## src/rtl/stopwatch_ctrl.sv

```systemverilog
// stopwatch_ctrl: run/pause/lap/clear sequencer for a mm:ss stopwatch.
// Ports: i_clk, i_rstn (sync, active-low), i_start_stop, i_lap_clr pulses in;
//   o_state, o_sec, o_min, o_lap_sec, o_lap_min, o_lap_valid, o_tick, o_wrap out.
// Option: STOPWATCH_AUTOSTOP_EN pauses at MAX_MIN:59 instead of wrapping.
module stopwatch_ctrl #(
    parameter int CLK2SEC = 10,
    parameter int MAX_MIN = 59
) (
    input  logic       i_clk,
    input  logic       i_rstn,
    input  logic       i_start_stop,
    input  logic       i_lap_clr,
    output logic [1:0] o_state,
    output logic [5:0] o_sec,
    output logic [5:0] o_min,
    output logic [5:0] o_lap_sec,
    output logic [5:0] o_lap_min,
    output logic       o_lap_valid,
    output logic       o_tick,
    output logic       o_wrap
);

    typedef enum logic [1:0] {
        S_IDLE  = 2'b00,
        S_RUN   = 2'b01,
        S_PAUSE = 2'b10
    } state_t;

    localparam logic [15:0] PRESC_LAST = 16'(CLK2SEC - 1);
    localparam logic [5:0]  MIN_LAST   = 6'(MAX_MIN);

    state_t      state_q, state_d;
    logic [15:0] presc_q, presc_d;
    logic [5:0]  sec_q, sec_d;
    logic [5:0]  min_q, min_d;
    logic [5:0]  lap_sec_q, lap_sec_d;
    logic [5:0]  lap_min_q, lap_min_d;
    logic        lap_valid_q, lap_valid_d;
    logic        tick_q, tick_d;
    logic        wrap_q, wrap_d;
    // Set once the count has stopped at the top value, so the next
    // second after resuming rolls over to 00:00 instead of stopping again.
    logic        held_q, held_d;

    always_comb begin
        state_d     = state_q;
        presc_d     = presc_q;
        sec_d       = sec_q;
        min_d       = min_q;
        lap_sec_d   = lap_sec_q;
        lap_min_d   = lap_min_q;
        lap_valid_d = lap_valid_q;
        held_d      = held_q;
        tick_d      = 1'b0;
        wrap_d      = 1'b0;
        unique case (state_q)
            S_IDLE: begin
                presc_d     = '0;
                sec_d       = '0;
                min_d       = '0;
                lap_sec_d   = '0;
                lap_min_d   = '0;
                lap_valid_d = 1'b0;
                held_d      = 1'b0;
                if (i_start_stop) state_d = S_RUN;
            end
            S_RUN: begin
                // Lap samples the pre-edge count, even on a second boundary.
                if (i_lap_clr) begin
                    lap_sec_d   = sec_q;
                    lap_min_d   = min_q;
                    lap_valid_d = 1'b1;
                end
                if (i_start_stop) state_d = S_PAUSE;
                if (presc_q == PRESC_LAST) begin
                    presc_d = '0;
                    tick_d  = 1'b1;
                    if (sec_q == 6'd59) begin
                        sec_d = '0;
                        if (min_q == MIN_LAST) begin
                            wrap_d = 1'b1;
                            min_d  = '0;
                            held_d = 1'b0;
`ifdef STOPWATCH_AUTOSTOP_EN
                            if (!held_q) begin
                                sec_d   = sec_q;
                                min_d   = min_q;
                                tick_d  = 1'b0;
                                held_d  = 1'b1;
                                state_d = S_PAUSE;
                            end
`endif
                        end else begin
                            min_d = min_q + 6'd1;
                        end
                    end else begin
                        sec_d = sec_q + 6'd1;
                    end
                end else begin
                    presc_d = presc_q + 16'd1;
                end
            end
            S_PAUSE: begin
                if (i_lap_clr) begin
                    state_d     = S_IDLE;
                    presc_d     = '0;
                    sec_d       = '0;
                    min_d       = '0;
                    lap_sec_d   = '0;
                    lap_min_d   = '0;
                    lap_valid_d = 1'b0;
                    held_d      = 1'b0;
                end else if (i_start_stop) begin
                    state_d = S_RUN;
                end
            end
            default: state_d = S_IDLE;
        endcase
    end

    always_ff @(posedge i_clk) begin
        if (!i_rstn) begin
            state_q     <= S_IDLE;
            presc_q     <= '0;
            sec_q       <= '0;
            min_q       <= '0;
            lap_sec_q   <= '0;
            lap_min_q   <= '0;
            lap_valid_q <= 1'b0;
            tick_q      <= 1'b0;
            wrap_q      <= 1'b0;
            held_q      <= 1'b0;
        end else begin
            state_q     <= state_d;
            presc_q     <= presc_d;
            sec_q       <= sec_d;
            min_q       <= min_d;
            lap_sec_q   <= lap_sec_d;
            lap_min_q   <= lap_min_d;
            lap_valid_q <= lap_valid_d;
            tick_q      <= tick_d;
            wrap_q      <= wrap_d;
            held_q      <= held_d;
        end
    end

    assign o_state     = state_q;
    assign o_sec       = sec_q;
    assign o_min       = min_q;
    assign o_lap_sec   = lap_sec_q;
    assign o_lap_min   = lap_min_q;
    assign o_lap_valid = lap_valid_q;
    assign o_tick      = tick_q;
    assign o_wrap      = wrap_q;

endmodule

```

## config.mk

```make
export PLATFORM = asap7
export DESIGN_NAME = stopwatch_ctrl
export DESIGN_NICKNAME = d
export VERILOG_FILES = /design/src/rtl/stopwatch_ctrl.sv
export SDC_FILE = /design/constraint.sdc
export NUM_CORES = 1
export LEC_CHECK = 0
export BUFFER_PORTS_ARGS = -buffer_cell BUFx2_ASAP7_75t_R
export CORE_MARGIN = 1
export CORE_UTILIZATION = 50
export CORNER = WC
export DETAILED_ROUTE_END_ITERATION = 16
export PLACE_DENSITY_LB_ADDON = 0.15
export REMOVE_ABC_BUFFERS = 1
export SLEW_MARGIN = 20
export SYNTH_ARGS = -nofsm -noshare
export SYNTH_HDL_FRONTEND = slang
export SYNTH_SLANG_ARGS = --single-unit
```

## constraint.sdc

```tcl
# times in ps, capacitances in fF
create_clock -name i_clk -period 620 [get_ports i_clk]
set_clock_uncertainty 5 [all_clocks]
set_input_delay 62 -clock i_clk [delete_from_list [all_inputs] [get_ports i_clk]]
set_output_delay 62 -clock i_clk [all_outputs]
set_load 2 [all_outputs]
```

; ---- After elaboration in Yosys (flattened, before gate mapping)
; Index checks and enable logic that the tools add are counted.
[word_totals]
elab_cells = 54
out_inout_bits = 29
reg_bits = 45
[classes]
add_sub_neg = 3
n_reduce_logical = 8
n_eq_ne = 10
n_mux = 24
[ops]
columns = operator, count
row1 = $pmux W6 S3, 4
row2 = $mux W6, 8
row3 = $pmux W16 S3, 1
row4 = $mux W16, 2
row5 = $add A16 B1 Y16 const B, 1
row6 = $eq A16 B4 Y1 const B, 1
row7 = $add A6 B1 Y6 const B, 2
row8 = $eq A6 B6 Y1 const B, 2
row9 = $ne A2 B2 Y1 const B, 5
row10 = $reduce_and A4 Y1, 2
row11 = $mux W2, 3
row12 = $pmux W2 S3, 1
row13 = $reduce_and A3 Y1, 2
row14 = $mux W1, 4
row15 = $reduce_and A2 Y1, 2
row16 = $pmux W1 S3, 1
row17 = $reduce_bool A3 Y1, 1
row18 = $eq A2 B1 Y1 const B, 1
row19 = $eq A2 B2 Y1 const B, 1
row20 = $logic_not A2 Y1, 1

; ---- Longest topological paths before layout
; Gate-level depths: netlist of run 1.
[depth]
word_depth = 5
depth_mapped = 8
depth_no_buf = 6

; ---- Worst setup path after synthesis of run 1
; No wires, ideal clock.
[synth_timing]
kind = register -> register
from = register presc_q[1]
to = register presc_q[15]
setup_slack_ps = 30.1
synth_period_minus_slack_ps = 589.9
arrival_time_ps = 556.5
setup_time_ps = 28.4
path_stages_with_launch = 8
path_cell_list = DFFHQNx1 -> OR4x1 -> OR5x1 -> BUFx3 -> OR5x1 -> OR5x1 -> XOR2x2 -> OA21x2
[synth_between]
elab_chain_cells = 3
[synth_rtl]
columns = element, line
row1 = start: declaration, 33  ; logic [15:0] presc_q, presc_d;
row2 = start signal: assignment, 135  ; presc_q <= presc_d;
row3 = $add A16 B1 Y16 or $eq A16 B4 Y1 (tied branches), "100, 75"
row4 = $mux W16 (*), 75  ; if (presc_q == PRESC_LAST) begin
row5 = $pmux W16 S3 (*), 56  ; unique case (state_q)
; Mark *: on every way between the ends. The rest lies on a longest branch, timed or not.
; A chain may end at the register's enable or synchronous reset.

; ---- Worst setup path in the final report of run 1
[layout_timing]
from = register presc_q[2]
to = register presc_q[15]
; The elaborated chain is that of the path after synthesis.

==> impl_metrics.yaml, run 1 <==
synthesis:
  avgSynthCellArea_um2: 0.124
  synth_most_common_cell: "DFFHQNx1"
  synth_top_area_cell: "DFFHQNx1"
  async_reset_ff_share_pct: 0
  ys_top_cells_by_count: "45 x DFFHQNx1, 39 x INVx1, 21 x AO21x1"
  netlist_instances: 266
  syn_area_um2: 32.9
  ys_types: 26
  synth-seq-cells: 45
  synth_ff_type: "DFFHQNx1"
  synthTopCellsByArea: "DFFHQNx1 40%, OAI22x1 5.8%, AO21x1 5.6%"
  ys_warn_count: 1
  ys_seq_area_share_pct: 39.9
  synth_top_area_share_pct: 39.9
final_layout:
  final_layout_size_suffix_gt1_share_pct: 35.2
  layout.cells.non_filler: 351
  area_delta_synth_final_pct: 11.1
  final_nets: 296
  insertedDiodeCount: 0
  postLayoutCellArea_um2: 36.6
critical_path:
  critical_path_required_ps: 682
  cpMostUsedCell: "OR5x1"
  crit_slowest_cell: "DFFHQNx1"
  cp-start-kind: "flop"
  cp.arrival_ps: 602
  critPathKind: "flop to flop"
  slowest_delay_ps: 111
  cp-end-kind: "flop"
  crit_fanout: 5
  crit_chain: "OR4x1 -> OR5x1 -> OR5x1 -> OR5x1 -> XOR2x2 -> OA21x2"
clock_tree:
  tritoncts: "built"
  ctsResizeCount: 0
  clkLatencyLatePin_ps: 84
  cts-buffers-inserted: 5
  root_buffer: "BUFx2"
  cts.reportedPaths.clkPinSlew_ps: 61
  cts_hold_buf: 0
  cts_htree_levels: 2
  post-cts-setup-buffers: 0
  cts_sinks: 45
  clock_path_buffers: 2
place:
  io_buffers: 32
  placed_area_um2: 35.9
  dp_hpwl_um: 418
  globalplace.congestion: 0.540
  dp_cells: 343
  dp_slack_ps: 81.5
timing:
  setup_viol: 0
  period_minus_slack_ps: 540
  hold_violations: 0
  worst_slew_pin_slew_ps: 221
  grt_setup_unrepaired: "no"
  finalWorstSetupSlack_ps: 79.7
  relSlewSlack_pct: 30.9
  fmax_ghz: 1.85
  timing.final.crit_share_pct: 87.1
  final_max_slew_viol_count: 0
  finalSetupTns_ps: 0
floorplanning:
  row_count: 29
  die_x_um: 10.1
  fp.dieArea_um2: 102
  die_h_um: 10.1
  start_util_pct: 52.2
  core_um2: 63.0
  io_pins: 33
detailed_routing:
  avgRoutedWirePerCell_um: 1.63
  vias_per_cell: 6.59
  drtIter0Drc: 43
  firstDrtPassIters: 2
  vias: 2313
  drtAntennaViolNets: 0
  totalWireLength_um: 572
  drc: 0
outcome:
  status: "completed"
global_routing:
  grt_pass1_vias: 2180
  grt_overflow: 0
  grt_pass1_wl_um: 939
  track_usage_pct: 7.12
  grt_max_degree: 26
power:
  power.density_nw_per_um2: 3080
  irDropWorstVdd_mv: 0.943
  leakage_nw: 498
  total_power_w: 0.000112
job:
  drv_cap: 0
min_path:
  hold_class: "input port to flop"
## cell type report
cell class | count | area (um^2)
clock buffers | 7 | 0.554
clock inverters | 1 | 0.0729
fillers | 384 | 26.4
inverters | 39 | 1.71
multi-input cells | 163 | 16.6
flip-flops and latches | 45 | 13.1
well taps | 58 | 1.69
repair buffers | 38 | 2.77
## flip-flops by register name, indices dropped and copies added, names as in the netlist
| register | count |
|---|---|
| o_lap_min | 6 |
| o_lap_sec | 6 |
| o_lap_valid | 1 |
| o_min | 6 |
| o_sec | 6 |
| o_state | 2 |
| o_tick | 1 |
| o_wrap | 1 |
| presc_q | 16 |
## report_power, final
| part | internal, W | total, W | leakage (nW) | switching, W |
|---|---|---|---|---|
| registers | 0.0000678 | 0.0000685 | 113 | 0.000000574 |
| logic | 0.00000459 | 0.0000120 | 376 | 0.00000702 |
| clock network | 0.0000106 | 0.0000320 | 8.60 | 0.0000215 |
| total | 0.0000829 | 0.000112 | 498 | 0.0000291 |
## per-stage QoR
step / hold WS (ps) / utilization (%)
after global placement: 84.4 / 57.0
after CTS: 18.1 / 58.0
after detailed placement: 85.9 / 57.0
final: 21.3 / 58.0
after global routing: 14.3 / 58.0
after floorplan: 59.9 / -
## worst max-delay path, delay by kind of cell (launching register included)
family	cells	cell delay (ps)
simple gates	4	326
flops	1	111
xor+xnor	1	53
compound gates	1	31
## path summary, 6_finish.rpt
check	slack (ps)	startpoint	end	depth (start not counted)
setup / recovery	80	presc_q[2]	presc_q[15]	6
hold / removal	21	i_rstn	presc_q[9]	2
setup reg to reg	80	presc_q[2]	presc_q[15]	6
hold reg to reg	83	presc_q[2]	presc_q[2]	1
## placed cells by master, fill, tap and decap left out, drive strengths merged, types with 3 or more instances in the layout
cell and n:
AND2 20, OA21 17, AND5 4, INV 40
NOR2 8, DFFHQN 45, AND3 14, AND4 7
OA211 7, OAI21 8, OR2 7, AO21 21
OAI22 13, XOR2 3, BUF 45, NAND2 7
OR4 7, OR3 10, OR5 3
## kinds of logic after synthesis
family	Yosys count	share of synthesized area, %
buffers and inverters	58	9.53
XOR/XNOR	4	1.95
flip-flops	45	39.9
AO/OA/AOI/OAI	71	23.8
adder cells (fa/ha/maj)	1	0.399
AND/OR/NAND/NOR	87	24.4
## routing by layer
layer | wire length [um] | global-route usage (%)
M2 | 229 | 14.9
M3 | 288 | 15.2
M4 | 37 | 2.23
M5 | 16 | 2.11
M6 | 0 | 0
M7 | 0 | 0
(Power assumes the default switching activity.)
==> run 2: changes to the inputs <==
--- a/config.mk
+++ b/config.mk
@@ -11,7 +11,6 @@
 export CORNER = WC
 export DETAILED_ROUTE_END_ITERATION = 16
 export PLACE_DENSITY_LB_ADDON = 0.15
-export REMOVE_ABC_BUFFERS = 1
 export SLEW_MARGIN = 20
 export SYNTH_ARGS = -nofsm -noshare
 export SYNTH_HDL_FRONTEND = slang
==> run 2 against run 1 <==
Compared with the run above: clock power about the same; critical path depth unchanged; routed wire length up 0.87%; sequential power is essentially flat; register-to-register slack worse by 4 ps; design area unchanged; die area unchanged; cell count is the same; fmax decreased by 0.80%; flip-flop and latch count is the same; sequential share of layout area is the same.
==> impl_metrics.yaml, run 2 (synthesis gave the netlist of run 1 again) <==
outcome:
  status: "completed"
global_routing:
  grt_pass1_vias: 2150
  grt_pass1_wl_um: 947
  grt_max_degree: 21
  track_usage_pct: 7.20
  grt_overflow: 0
final_layout:
  insertedDiodeCount: 0
  largest_register_ffs: 16
  final_layout_size_suffix_gt1_share_pct: 35.2
  final_cell_mix: "45 x DFFHQNx1, 44 x BUFx2, 39 x INVx1"
  largest_register: "presc_q"
  fillCellCount: 371
  final_nets: 296
  mostFrequentLayoutCell: "DFFHQNx1"
  area_delta_synth_final_pct: 11.1
  final_core_util_pct: 58.0
place:
  dp_hpwl_um: 415
  io_buffers: 32
  globalplace.congestion: 0.521
floorplanning:
  row_count: 29
  die_h_um: 10.1
  io_pins: 33
  core_um2: 63.0
  fp.dieArea_um2: 102
  start_util_pct: 52.2
  die_x_um: 10.1
clock_tree:
  clkLatencyLatePin_ps: 83
  post-cts-setup-buffers: 0
  cts_htree_levels: 2
  cts_hold_buf: 0
  cts.reportedPaths.clkPinSlew_ps: 64
  ctsResizeCount: 0
  tritoncts: "built"
  root_buffer: "BUFx2"
  cts-buffers-inserted: 5
  cts_sinks: 45
  clock_path_buffers: 2
min_path:
  hold_class: "input port to flop"
critical_path:
  cp-start-kind: "flop"
  cp.arrival_ps: 603
  critical_path_required_ps: 678
  cp-end-kind: "flop"
  critPathKind: "flop to flop"
  crit_fanout: 5
timing:
  period_minus_slack_ps: 545
  fmax_ghz: 1.84
  relSlewSlack_pct: 27.6
  setup_viol: 0
  worst_slew_pin_slew_ps: 232
  finalSetupTns_ps: 0
  timing.final.crit_share_pct: 87.8
  hold_violations: 0
  final_max_slew_viol_count: 0
  grt_setup_unrepaired: "no"
power:
  leakage_nw: 498
  irDropWorstVdd_mv: 0.784
  power.density_nw_per_um2: 3080
  total_power_w: 0.000113
detailed_routing:
  vias_per_cell: 6.63
  avgRoutedWirePerCell_um: 1.64
  drtAntennaViolNets: 0
  drc: 0
  vias: 2328
  drtIter0Drc: 29
  firstDrtPassIters: 3
  totalWireLength_um: 577
job:
  drv_cap: 0
synthesis:
  synth_nets: 270
run 2: cell counts in the layout (fill, tap and decap cells not counted):
No cell type changed its count.
run 2: area by class of cell:
cell class	instances	area, um^2	area share [%]
clock buffer	7	0.554	1.52
clock inverter	1	0.0729	0.199
inverter	39	1.71	4.67
multi-input combinational	163	16.6	45.5
sequential	45	13.1	35.9
tap	58	1.69	4.63
timing repair buffer	38	2.77	7.58
run 2: metal layers:
| metal | track usage [%] | wire length, um | up-vias | part of all wire (%) |
|---|---|---|---|---|
| M5 | 1.99 | 14 | 0 | 2.4 |
| M6 | 0 | 0 | 0 | 0 |
| M1 | - | - | 964 | - |
| M4 | 2.43 | 47 | 19 | 8.1 |
| M3 | 13.1 | 258 | 107 | 45 |
| M7 | 0 | 0 | - | 0 |
| M2 | 17.7 | 256 | 1238 | 44 |
run 2: path summary, 6_finish.rpt:
check / end / startpoint / slack, ps / depth (start not counted)
hold reg to reg: presc_q[2] / presc_q[2] / 84 / 1
setup / recovery: presc_q[15] / presc_q[2] / 75 / 6
setup reg to reg: presc_q[15] / presc_q[2] / 75 / 6
hold / removal: o_state[0] / i_start_stop / 18 / 3
run 2: power by group:
part	leakage, nW	total, W	internal (W)	switching (W)
registers	113	0.0000685	0.0000678	0.000000576
clock network	8.60	0.0000320	0.0000105	0.0000214
logic	376	0.0000121	0.00000458	0.00000712
run 2: critical path, stage by stage, from the launching register on:
cell,delay (ps)
DFFHQNx1,110
OR4x1,86
OR5x1,84
OR5x1,80
OR5x1,78
XOR2x2,53
OA21x2,30
run 2: through the flow:
stage                     worst slack (ps)  std cells  hold WS [ps]  instance area [um^2]
after floorplan                       30.1        266          80.3                  32.9
after global placement                90.6        343          84.2                  35.9
after detailed placement              81.6        343          85.2                  35.9
after CTS                             74.2        351          15.5                  36.6
after global routing                  59.5        351          11.6                  36.6
final                                 75.3        351          17.6                  36.6
